**config.mk**
```make
export PLATFORM = asap7
export DESIGN_NAME = ncl_clocked_sink
export DESIGN_NICKNAME = d
export VERILOG_FILES = /design/src/rtl/ncl_clocked_sink.sv
export SDC_FILE = /design/constraint.sdc
export NUM_CORES = 1
export LEC_CHECK = 0
export ABC_AREA = 0
export BUFFER_PORTS_ARGS = -buffer_cell BUFx2_ASAP7_75t_R
export CORE_MARGIN = 1.5
export CORE_UTILIZATION = 40
export CORNER = WC
export DETAILED_ROUTE_END_ITERATION = 16
export PLACE_DENSITY = 0.69
export SETUP_SLACK_MARGIN = 5.0
export SYNTH_ARGS = -nofsm -noshare
export SYNTH_HDL_FRONTEND = slang
export SYNTH_SLANG_ARGS = --single-unit
```
**constraint.sdc**
```tcl
# times in ps, capacitances in fF
create_clock -name clk_i -period 572 [get_ports clk_i]
set_input_delay 28.6 -clock clk_i [delete_from_list [all_inputs] [get_ports clk_i]]
set_output_delay 28.6 -clock clk_i [all_outputs]
set_load 2 [all_outputs]
```
**src/rtl/ncl_clocked_sink.sv**
```systemverilog
// ncl_clocked_sink
//   Clocked consumer at the tail of a single-rail NCL pipeline. It synchronizes
//   the asynchronous pipe output and drives the completion back into the last
//   stage through a small handshake FSM. It also counts accepted DATA tokens,
//   measures the clk period between tokens, and flags a stalled pipeline.
//
// Ports
//   clk_i          clock
//   init_n_i       async active-low reset, shared with the pipeline init
//   pipe_d_i       async data from the last stage (1=DATA, 0=NULL)
//   pipe_comp_o    completion to the last stage (1=DATA taken, 0=NULL taken)
//   stall_i        1 = withhold the DATA acknowledge
//   clr_stats_i    sync clear of token count, period measurement and stuck
//   token_pulse_o  one-cycle pulse per accepted DATA token
//   token_count_o  accepted tokens, wraps modulo 2^CNT_W
//   last_period_o  clk cycles between the last two tokens, saturating
//   period_vld_o   last_period_o holds a real measurement
//   stuck_o        sticky: no input transition for TIMEOUT cycles while waiting
module ncl_clocked_sink #(
   parameter int unsigned SYNC_STAGES = 2,
   parameter int unsigned ACK_DELAY   = 0,
   parameter int unsigned CNT_W       = 16,
   parameter int unsigned PER_W       = 12,
   parameter int unsigned TIMEOUT     = 1000
) (
   input  logic             clk_i,
   input  logic             init_n_i,
   input  logic             pipe_d_i,
   output logic             pipe_comp_o,
   input  logic             stall_i,
   input  logic             clr_stats_i,
   output logic             token_pulse_o,
   output logic [CNT_W-1:0] token_count_o,
   output logic [PER_W-1:0] last_period_o,
   output logic             period_vld_o,
   output logic             stuck_o
);

   typedef enum logic [1:0] {WAIT_DATA, HOLD_D, WAIT_NULL, HOLD_N} state_e;

   // The edge that sees the synchronized transition already counts as the
   // first hold cycle, so the hold counter is loaded one short. This keeps
   // the pipe_d -> pipe_comp latency at SYNC_STAGES+1+ACK_DELAY edges.
   localparam logic [7:0]       DLY_LOAD = 8'((ACK_DELAY == 0) ? 0 : ACK_DELAY - 1);
   localparam logic [PER_W-1:0] PER_MAX  = '1;
   localparam logic [PER_W-1:0] TO_VAL   = PER_W'(TIMEOUT);

   // ---------------- synchronizer ----------------
   logic [SYNC_STAGES-1:0] sync_q;
   logic                   ds;

   always_ff @(posedge clk_i or negedge init_n_i) begin
      if (!init_n_i) sync_q <= '0;
      else           sync_q <= {sync_q[SYNC_STAGES-2:0], pipe_d_i};
   end

   assign ds = sync_q[SYNC_STAGES-1];

   // ---------------- handshake FSM ----------------
   state_e     state_q;
   logic [7:0] dly_q;
   logic       comp_q;
   logic       pulse_q;
   logic       accept;

   // With no delay, the HOLD_D decision is folded into the WAIT_DATA edge;
   // otherwise stall only matters once the delay has run out.
   assign accept = !stall_i &&
                   ((state_q == HOLD_D && dly_q == 8'd0) ||
                    (ACK_DELAY == 0 && state_q == WAIT_DATA && ds));

   always_ff @(posedge clk_i or negedge init_n_i) begin
      if (!init_n_i) begin
         state_q <= WAIT_DATA;
         dly_q   <= 8'd0;
         comp_q  <= 1'b0;
         pulse_q <= 1'b0;
      end else begin
         pulse_q <= accept;
         unique case (state_q)
            WAIT_DATA: begin
               if (accept) begin
                  state_q <= WAIT_NULL;
                  comp_q  <= 1'b1;
               end else if (ds) begin
                  state_q <= HOLD_D;
                  dly_q   <= DLY_LOAD;
               end
            end
            HOLD_D: begin
               if (dly_q != 8'd0) begin
                  dly_q <= dly_q - 8'd1;
               end else if (accept) begin
                  state_q <= WAIT_NULL;
                  comp_q  <= 1'b1;
               end
            end
            WAIT_NULL: begin
               if (!ds) begin
                  if (ACK_DELAY == 0) begin
                     state_q <= WAIT_DATA;
                     comp_q  <= 1'b0;
                  end else begin
                     state_q <= HOLD_N;
                     dly_q   <= DLY_LOAD;
                  end
               end
            end
            HOLD_N: begin
               if (dly_q != 8'd0) begin
                  dly_q <= dly_q - 8'd1;
               end else begin
                  state_q <= WAIT_DATA;
                  comp_q  <= 1'b0;
               end
            end
            default: begin
               state_q <= WAIT_DATA;
               comp_q  <= 1'b0;
            end
         endcase
      end
   end

   // ---------------- statistics ----------------
   logic [CNT_W-1:0] cnt_q, cnt_d;
   logic [PER_W-1:0] per_q, per_d;
   logic [PER_W-1:0] last_q, last_d;
   logic [PER_W-1:0] idle_q, idle_d;
   logic             vld_q, vld_d;
   logic             seen_q, seen_d;
   logic             stuck_q, stuck_d;
   logic             idle_wait;

   // Waiting with no transition on the synchronized input.
   assign idle_wait = (state_q == WAIT_DATA && !ds) || (state_q == WAIT_NULL && ds);

   always_comb begin
      cnt_d   = cnt_q;
      per_d   = (per_q == PER_MAX) ? per_q : per_q + 1'b1;
      last_d  = last_q;
      vld_d   = vld_q;
      seen_d  = seen_q;
      stuck_d = stuck_q | (idle_q == TO_VAL);
      idle_d  = idle_wait ? ((idle_q == TO_VAL) ? idle_q : idle_q + 1'b1) : '0;

      // Clear first so a token in the same cycle is counted afresh.
      // The idle counter restarts too, giving a full new timeout window.
      if (clr_stats_i) begin
         cnt_d   = '0;
         last_d  = '0;
         vld_d   = 1'b0;
         seen_d  = 1'b0;
         stuck_d = 1'b0;
         idle_d  = '0;
      end

      if (accept) begin
         cnt_d  = cnt_d + 1'b1;
         if (seen_d) begin
            last_d = per_q;
            vld_d  = 1'b1;
         end
         seen_d = 1'b1;
         per_d  = {{(PER_W-1){1'b0}}, 1'b1};
      end
   end

   always_ff @(posedge clk_i or negedge init_n_i) begin
      if (!init_n_i) begin
         cnt_q   <= '0;
         per_q   <= '0;
         last_q  <= '0;
         idle_q  <= '0;
         vld_q   <= 1'b0;
         seen_q  <= 1'b0;
         stuck_q <= 1'b0;
      end else begin
         cnt_q   <= cnt_d;
         per_q   <= per_d;
         last_q  <= last_d;
         idle_q  <= idle_d;
         vld_q   <= vld_d;
         seen_q  <= seen_d;
         stuck_q <= stuck_d;
      end
   end

   assign pipe_comp_o   = comp_q;
   assign token_pulse_o = pulse_q;
   assign token_count_o = cnt_q;
   assign last_period_o = last_q;
   assign period_vld_o  = vld_q;
   assign stuck_o       = stuck_q;

endmodule

```
==> summary.md, run 1 <==
| Metric | Value |
|---|---|
| Core ar. | approximately 130 um^2 |
| Initial core utilization | 41.3% |
| Worst-path fanout max | 16 |
| Clock Latency Late Sink | approximately 90 ps |
| Fill cells | approximately 650 |
| Sequential fraction of the synthesis area | roughly 48% |
| Die height | 14.7 um |
| First-pass GRT wire length | 1560 um |
| Placed cell areas | 60.5 um^2 |
| F_max | 2050 MHz |
| Arrival time at the worst endpoint | 549 ps |
| Die footprint | about 220 um^2 |
| Drt drc | 0 |
| Initial DRT Pass Iterations | 3 |
| Max-cap violations | 0 |
| Tightest Pin Transition | between 200 and 250 ps |
| CTS Buf Count | 9 |
| Synth warn | 1 |
| Clock-pin slew on the worst setup and hold paths | between 30 and 40 ps |
| P_leak | about 660 nW |
| Synth cell types | 34 |
| Final instance area | between 60 and 70 um^2 |
| Asr flop ratio synth | 100% |
| Syn-to-layout area delta | 15.3% |
| Clock root buffer | BUFx4 |
| Total gr overflow | 0 |
| Outcome | finished clean |
| Routed Antenna Nets | 0 |
| Final worst path period share | about 85% |
| Num rows | 42 |
| Mapped Area | 54.4 um^2 |
| Wire per inst | around 1.8 um |
| Clk_skew | ~6.1 ps |
| Avg Vias per Cell | approximately 6.7 |
| HP Start | stall_i |
| Clock sink count | 69 |
| Worst hold path endpoint | state_q[0] |
| Post-detail-place hpwl | just under 700 um |
| Antenna cells | 0 |
| Vias | around 3700 |
| Most frequent cells in the layout | DFFASRHQNx1 (69), TIEHIx1 (69), INVx1 (45), BUFx2 (45), OR3x1 (26) |
| FF-to-FF Start | dly_q[1] |
| Min Tclk post-route | approximately 490 ps |
| Worst Hold Class | in2reg |
| Reg2Reg Setup Slack | 85 ps |
| Share of layout cells above drive strength 1 | 25.9% |
| H-tree level count | 3 |
| I/O pin count | 37 |
| Maximum clock path buffer count | 2 |
| Final-report max-slew violation count | 0 |
| Top_reg_cell synth | DFFASRHQNx1 |
| Accumulated negative setup slack | 0 ps |
| Worst Path Required | 634 ps |
| Largest net degree at the start of global routing | a little over 50 |
| Hold depth | 4 |
| Capturing point of the worst reg2reg path | per_q[0] |
| R2R depth | 5 |
| Yosys reg bits | just under 70 |
| Final setup violation count | 0 |
| CP Class | reg2reg |
| GRT Total Usage | between 5 and 6% |
| Slew HR | around a third |
| Placer Congestion | between 0.5 and 0.6 |
| Resized cells post-CTS | 0 |
| VDD IR max | about 1.1 mV |
| Die X | around 15 um |
| Power Density | 2430 nW/um^2 |
| Avg Synthesized Cell Area | 0.152 um^2 |
| Crit start category | flip-flop |
| Vias in the first global route | ~3400 |
| Cells after Synth | between 300 and 400 |
| Setup crit end kind | flip-flop |
| Buffers on Ports | 36 |
| CTS tree | built |
| DRT iter0 DRCs | 40 |
| RSZ-0062 raised after global routing | no |
| Post-Route WL | approximately 950 um |
| Final net count | around 460 |
| Final hold vios | 0 |
[Yosys cell counts, drive strengths merged, types with 9 or more instances]
library cell,count,share of area (%)
OR2,10,1.6
NOR2,16,2.6
AO21,9,1.4
XNOR2,12,3.5
OR3,26,4.2
OR5,10,2.2
AND3,23,3.7
DFFASRHQN,69,48
AOI221,12,4.5
NAND2,14,2.3
OAI21,11,2.4
AND2,16,2.6
BUF,27,4.1
INV,46,3.7
OR4,16,3.1
[final cells by class]
cell class	count	area (um^2)	area share, %
Multi-Input combinational cell	214	23.9	38.2
Clock buffer	12	1.47	2.35
Tap cell	84	2.45	3.90
Tie cell	69	3.02	4.81
Sequential cell	69	26.2	41.7
Clock inverter	3	0.219	0.349
Timing Repair Buffer	47	3.46	5.51
Inverter	46	2.03	3.23
[worst max-delay path, stage by stage, from the launching register on]
cell	delay [ps]
DFFASRHQNx1	113
AND4x1	92
AOI21x1	55
OR2x2	78
INVx2	72
OR3x1	43
[state kept, by name, summed over array words and instances, names as in the netlist]
name and cells:
stuck_o 1, token_pulse_o 1, token_count_o 16, last_period_o 12, pipe_comp_o 1, sync_q 2
idle_q 12, state_q 2, period_vld_o 1, seen_q 1, dly_q 8, per_q 12
[stage by stage]
| step | setup WS (ps) | cells | hold slack (ps) | power, mW | util [%] |
|---|---|---|---|---|---|
| finish | 84.8 | 544 | 12.9 | 0.152 | 47.7 |
| global placement | 96.8 | 522 | 35.8 | 0.0766 | 46.0 |
| detailed placement | 92.3 | 522 | 35.7 | 0.0767 | 46.0 |
| CTS | 88.5 | 544 | 8.87 | 0.154 | 47.7 |
| global route | 64.1 | 544 | 8.90 | 0.158 | 47.7 |
| floorplan | 142 | 425 | 0.352 | 0.0740 | - |
[routing by layer]
layer	track usage [%]	up-vias	routed length, um
M7	0	-	0
M5	2.00	0	30
M1	-	1355	-
M6	0	0	0
M4	1.46	35	67
M3	11.3	175	483
M2	12.2	2094	371
[report_power, final]
group | switching [mW] | internal (mW)
clock | 0.0381 | 0.0387
combinational | 0.00656 | 0.00123
sequential | 0.000222 | 0.0668
total | 0.0449 | 0.107
[cells by family after synthesis]
kind of cell | share of synthesized area (%)
other | 0.0804
and+or+nand+nor | 24.7
DFF | 48.1
buffers and inverters | 7.85
AOI/OAI and AO/OA | 14.5
xor gates and xnor gates | 4.72
[worst max path at each step]
stage,from,endpoint,slack (ps),cells after the start
floorplan,per_q[0],per_q[10],142,7
global placement,dly_q[1],seen_q,97,5
detailed placement,dly_q[1],seen_q,92,5
CTS,dly_q[1],per_q[0],88,5
global route,dly_q[1],seen_q,64,5
finish,dly_q[1],per_q[0],85,5
[repair_timing]
action                                 CTS  global route
endpoints found under the hold margin   53             0
setup buffers                            0             0
hold buffers                             7             0
Note: power is estimated with default switching activity, not from simulation.
==> inputs of run 2 (changes only) <==
==> constraint.sdc (replaced) <==
# times in ps, capacitances in fF
create_clock -name clk_i -period 572 [get_ports clk_i]
set_input_delay 57.2 -clock clk_i [delete_from_list [all_inputs] [get_ports clk_i]]
set_output_delay 57.2 -clock clk_i [all_outputs]
set_load 2 [all_outputs]
==> summary.md, run 2 (synthesized netlist as in run 1, its figures left out) <==
| Metric | Value |
|---|---|
| Setup crit end kind | flip-flop |
| Clk_skew | around 6.8 ps |
| Final worst path period share | 89.6% |
| Total gr overflow | 0 |
| Clock root buffer | BUFx4 |
| Worst Hold Class | in2async |
| Final setup violation count | 0 |
| CTS Buf Count | 9 |
| CP Class | reg2reg |
| Clock Latency Late Sink | about 94 ps |
| Clock-pin slew on the worst setup and hold paths | about 35 ps |
| Core ar. | between 100 and 150 um^2 |
| Num rows | between 40 and 50 |
| DRT iter0 DRCs | 69 |
| Die height | ~15 um |
| Maximum clock path buffer count | 2 |
| Wire per inst | 1.71 um |
| Placer Congestion | around 0.52 |
| Failing checks | negative hold slack |
| Die X | approximately 15 um |
| I/O pin count | 37 |
| Min Tclk post-route | about 510 ps |
| Max-cap violations | 0 |
| Final-report max-slew violation count | 0 |
| Drt drc | 0 |
| CTS Hold Buffers Added | 2 |
| Outcome | finished, violations left |
| Vias | about 3500 |
| Arrival time at the worst endpoint | just under 600 ps |
| Tightest Pin Transition | around 230 ps |
| RSZ-0062 raised after global routing | no |
| M2 wire length | 365 um |
| CTS tree | built |
| Final net count | approximately 460 |
| Avg Vias per Cell | between 6 and 7 |
| Routed Antenna Nets | 0 |
| Hold Worst Slack | -2.05 ps |
| Initial DRT Pass Iterations | 3 |
| Initial core utilization | approximately 41% |
| Power Density | between 2000 and 2500 nW/um^2 |
| M4 wire len | 69 um |
| Fill cells | 673 |
| Clock sink count | just under 70 |
| Crit start category | flip-flop |
| Vias in the first global route | approximately 3300 |
| Slew HR | roughly 28% |
| Most frequent cells in the layout | DFFASRHQNx1 (69), TIEHIx1 (69), INVx1 (45) |
| Buffers on Ports | 36 |
| GRT Total Usage | between 5 and 6% |
| Syn-to-layout area delta | 14.9% |
| First-pass GRT wire length | about 1500 um |
| Worst-path fanout max | 16 |
| Die footprint | 215 um^2 |
| Max reg flops | 16 |
| Final hold vios | 2 |
| Resized cells post-CTS | 0 |
| Post-detail-place hpwl | roughly 680 um |
| Share of layout cells above drive strength 1 | between 20% and 30% |
| Post-Route WL | between 900 and 1000 um |
| Worst Path Required | 637 ps |
| H-tree level count | 3 |
| Largest net degree at the start of global routing | 50 |
| Post-CTS setup repair buffer count | 0 |
| F_max | around 2000 MHz |
| VDD IR max | 0.981 mV |
| Routed wl M3 | approximately 460 um |
| R2R depth | 5 |
| P_leak | around 650 nW |
| Accumulated negative setup slack | 0 ps |
| Antenna cells | 0 |
## run 2: changes by cell type in the layout (fill, tap and decap cells not counted)
cell,before,now
BUFx2,45,40
BUFx6f,0,1
BUFx8,2,0
INVx3,3,2
INVx4,0,2
INVx6,0,2
## run 2: area by class of cell
cell class                 instances  area, um^2  area share [%]
sequential                        69        26.2            41.8
multi-input combinational        214        23.9            38.3
timing repair buffer              43        3.24            5.18
tie                               69        3.02            4.83
tap                               84        2.45            3.92
inverter                          46        2.03            3.24
clock buffer                      10        1.12            1.80
clock inverter                     6       0.554           0.886
## run 2: layer usage
metal | part of all wire (%) | global-route usage, %
M2 | 39 | 12.8
M3 | 49 | 10.6
M4 | 7.4 | 1.39
M5 | 3.8 | 2.33
M6 | 0 | 0
M7 | 0 | 0
## run 2: stage by stage
stage	instances	area [um^2]	total power, mW	util [%]	setup slack, ps
3_3_place_gp	523	60.7	0.0768	46.1	78.9
6_report	541	62.5	0.151	47.5	59.5
4_1_cts	541	62.5	0.152	47.5	64.3
3_5_place_dp	523	60.7	0.0768	46.1	69.1
5_1_grt	541	62.5	0.157	47.5	37.1
2_1_floorplan	425	57.4	0.0740	-	142
## run 2: report_power, final
group / internal [mW] / switching (mW) / total [mW]
Clock: 0.0325 / 0.0431 / 0.0757
Sequential: 0.0667 / 0.000220 / 0.0670
Combinational: 0.000993 / 0.00647 / 0.00795
Total: 0.100 / 0.0498 / 0.151
## run 2: worst paths after layout
path                                     end       from  slack (ps)
max reg2reg                         per_q[0]   dly_q[1]          60
max in group asynchronous   token_count_o[4]   init_n_i         413
min                        token_count_o[14]   init_n_i          -2
min in group clk_i                state_q[0]    stall_i          10
max                                 per_q[0]   dly_q[1]          60
min reg2reg                        sync_q[1]  sync_q[0]          67
## run 2: critical path: stages, from the launching register on
cell and delay, ps:
DFFASRHQNx1 115, AND4x1 93, AOI21x1 72, OR2x2 81
INVx2 74, OR3x1 43
==> inputs of run 3 (changes only) <==
--- a/config.mk
+++ b/config.mk
@@ -6,11 +6,12 @@
 export NUM_CORES = 1
 export LEC_CHECK = 0
 export ABC_AREA = 0
-export BUFFER_PORTS_ARGS = -buffer_cell BUFx2_ASAP7_75t_R
+export BUFFER_PORTS_ARGS = -buffer_cell BUFx4_ASAP7_75t_R
 export CORE_MARGIN = 1.5
 export CORE_UTILIZATION = 40
 export CORNER = WC
 export DETAILED_ROUTE_END_ITERATION = 16
+export GPL_ROUTABILITY_DRIVEN = 0
 export PLACE_DENSITY = 0.69
 export SETUP_SLACK_MARGIN = 5.0
 export SYNTH_ARGS = -nofsm -noshare
==> summary.md, run 3 (synthesized netlist as in run 1, its figures left out) <==
| Metric | Value |
|---|---|
| Outcome | finished clean |
| Worst hold path endpoint | stuck_o |
| Resized cells post-CTS | 0 |
| Min Tclk post-route | 486 ps |
| Finished Layout Cells | 539 |
| Avg Vias per Cell | 6.66 |
| Clock root buffer | BUFx4 |
| R2R depth | 5 |
| Crit path cell chain | AND4x1, AOI21x1, BUFx2, OR4x1, XNOR2x2 |
| CP Class | reg2reg |
| RSZ-0062 raised after global routing | no |
| Max reg flops | 16 |
| Die height | approximately 15 um |
| CTS Hold Buffers Added | 2 |
| Drt drc | 0 |
| Capturing point of the worst reg2reg path | token_count_o[14] |
| Final setup violation count | 0 |
| Crit start category | flip-flop |
| Register share of total power | around two fifths |
| Initial core utilization | just over 40% |
| F_max | 2060 MHz |
| H-tree level count | 3 |
| Post-Route WL | around 950 um |
| Core ar. | roughly 130 um^2 |
| Slew HR | roughly 23% |
| Accumulated negative setup slack | 0 ps |
| Combinational share of power | under 10% |
| Hold depth | 2 |
| Final net count | 455 |
| Max-cap violations | 0 |
| Buffers on Ports | 36 |
| First-pass GRT wire length | 1580 um |
| Initial DRT Pass Iterations | 4 |
| Final hold vios | 0 |
| Setup crit end kind | flip-flop |
| Share of layout cells above drive strength 1 | around a quarter |
| Vias in the first global route | between 3000 and 4000 |
| Switching Power | about 0.045 mW |
| CTS tree | built |
| Clock-pin slew on the worst setup and hold paths | 35 ps |
| Slowest stage delay, CP | about 110 ps |
| Worst-path fanout max | 21 |
| Post-detail-place hpwl | ~690 um |
| Die X | roughly 15 um |
| Die footprint | 215 um^2 |
| Int Power | between 0.1 and 0.15 mW |
| Final instance area | roughly 64 um^2 |
| Vias | 3591 |
| Clk_skew | 6.07 ps |
| Sw Share | ~27% |
| Final worst path period share | between 80 and 90% |
| Arrival time at the worst endpoint | around 550 ps |
| Syn-to-layout area delta | 17.0% |
| Post-CTS setup repair buffer count | 0 |
| Routed Antenna Nets | 0 |
| Total gr overflow | 0 |
| P_leak | 721 nW |
| Fill cells | 671 |
| Wire per inst | approximately 1.8 um |
| GRT Total Usage | under 10% |
| Num rows | 42 |
| Slowest-stage cell, CP | DFFASRHQNx1 |
| Worst Hold Class | in2reg |
| Most frequent cells in the layout | DFFASRHQNx1 (69), TIEHIx1 (69), INVx1 (45), BUFx4 (45), OR3x1 (26) |
| DRT iter0 DRCs | 72 |
| I/O pin count | 37 |
| Final-report max-slew violation count | 0 |
| Worst Path Required | 635 ps |
| Reg2Reg Setup Slack | between 80 and 90 ps |
| Placed cell areas | about 61 um^2 |
| VDD IR max | ~1.0 mV |
| CTS Buf Count | 9 |
| Clock sink count | 69 |
| FF-to-FF Start | dly_q[1] |
| Power Density | 2590 nW/um^2 |
| Clock share of power | 54.4% |
| Inst Count DP | ~520 |
| Largest net degree at the start of global routing | 70 |
| HP Start | clr_stats_i |
| CP Buf/Inv Count | 1 |
| Maximum clock path buffer count | 2 |
| Tightest Pin Transition | between 200 and 250 ps |
| Clock Latency Late Sink | between 90 and 100 ps |
| Family with the most delay on the worst path | simple AND/OR/NAND/NOR gates |
| Antenna cells | 0 |
[run 3: cell count changes in the layout (fill, tap and decap cells not counted), sizes merged]
cell | previous run | this run
BUF | 53 | 56
INV | 52 | 47
[run 3: worst max-delay path by stage]
stage,from,endpoint,slack (ps),depth (start not counted)
floorplan,per_q[0],per_q[10],142,7
global placement,dly_q[1],token_count_o[14],102,5
detailed placement,dly_q[1],token_count_o[14],92,5
CTS,dly_q[1],token_count_o[14],86,5
global route,dly_q[1],token_count_o[14],70,5
finish,dly_q[1],token_count_o[14],86,5
[run 3: through the flow]
| stage | worst slack [ps] | utilization (%) | power, mW | hold WS [ps] |
|---|---|---|---|---|
| 2_1_floorplan | 142 | - | 0.0740 | 29.0 |
| 3_3_place_gp | 102 | 46.7 | 0.0768 | 69.8 |
| 3_5_place_dp | 92.2 | 46.7 | 0.0768 | 68.8 |
| 4_1_cts | 86.2 | 48.4 | 0.166 | 11.6 |
| 5_1_grt | 69.7 | 48.4 | 0.171 | 9.44 |
| 6_report | 86.3 | 48.4 | 0.165 | 12.6 |
[run 3: layout make-up]
class,instances,area [um^2],share of cell area [%]
inverter,46,2.03,3.18
multi-input combinational,214,23.9,37.6
sequential,69,26.2,41.1
tie,69,3.02,4.74
clock buffer,15,1.98,3.11
tap,84,2.45,3.85
clock inverter,1,0.0729,0.114
timing repair buffer,41,4.04,6.34
[run 3: power groups by stage]
stage / clock network (mW) / logic [mW] / registers (mW)
2_1_floorplan: 0 / 0.00513 / 0.0689
3_3_place_gp: 0 / 0.00770 / 0.0691
4_1_cts: 0.0910 / 0.00790 / 0.0671
6_report: 0.0897 / 0.00796 / 0.0672
5_1_grt: 0.0952 / 0.00859 / 0.0671
3_5_place_dp: 0 / 0.00773 / 0.0691
[run 3: worst reg2reg max path, delay by kind of cell (launching register included)]
family,cells,stage delay (ps)
AOI/OAI and AO/OA,1,47
DFF,1,115
buffers and inverters,1,82
and+or+nand+nor,2,169
xor gates and xnor gates,1,46
[run 3: per-layer routing]
layer | wire length, um | global-route usage, % | up-vias
M1 | - | - | 1344
M2 | 377 | 12.8 | 2020
M3 | 474 | 11.1 | 191
M4 | 62 | 1.22 | 36
M5 | 35 | 2.59 | 0
M6 | 0 | 0 | 0
M7 | 0 | 0 | -
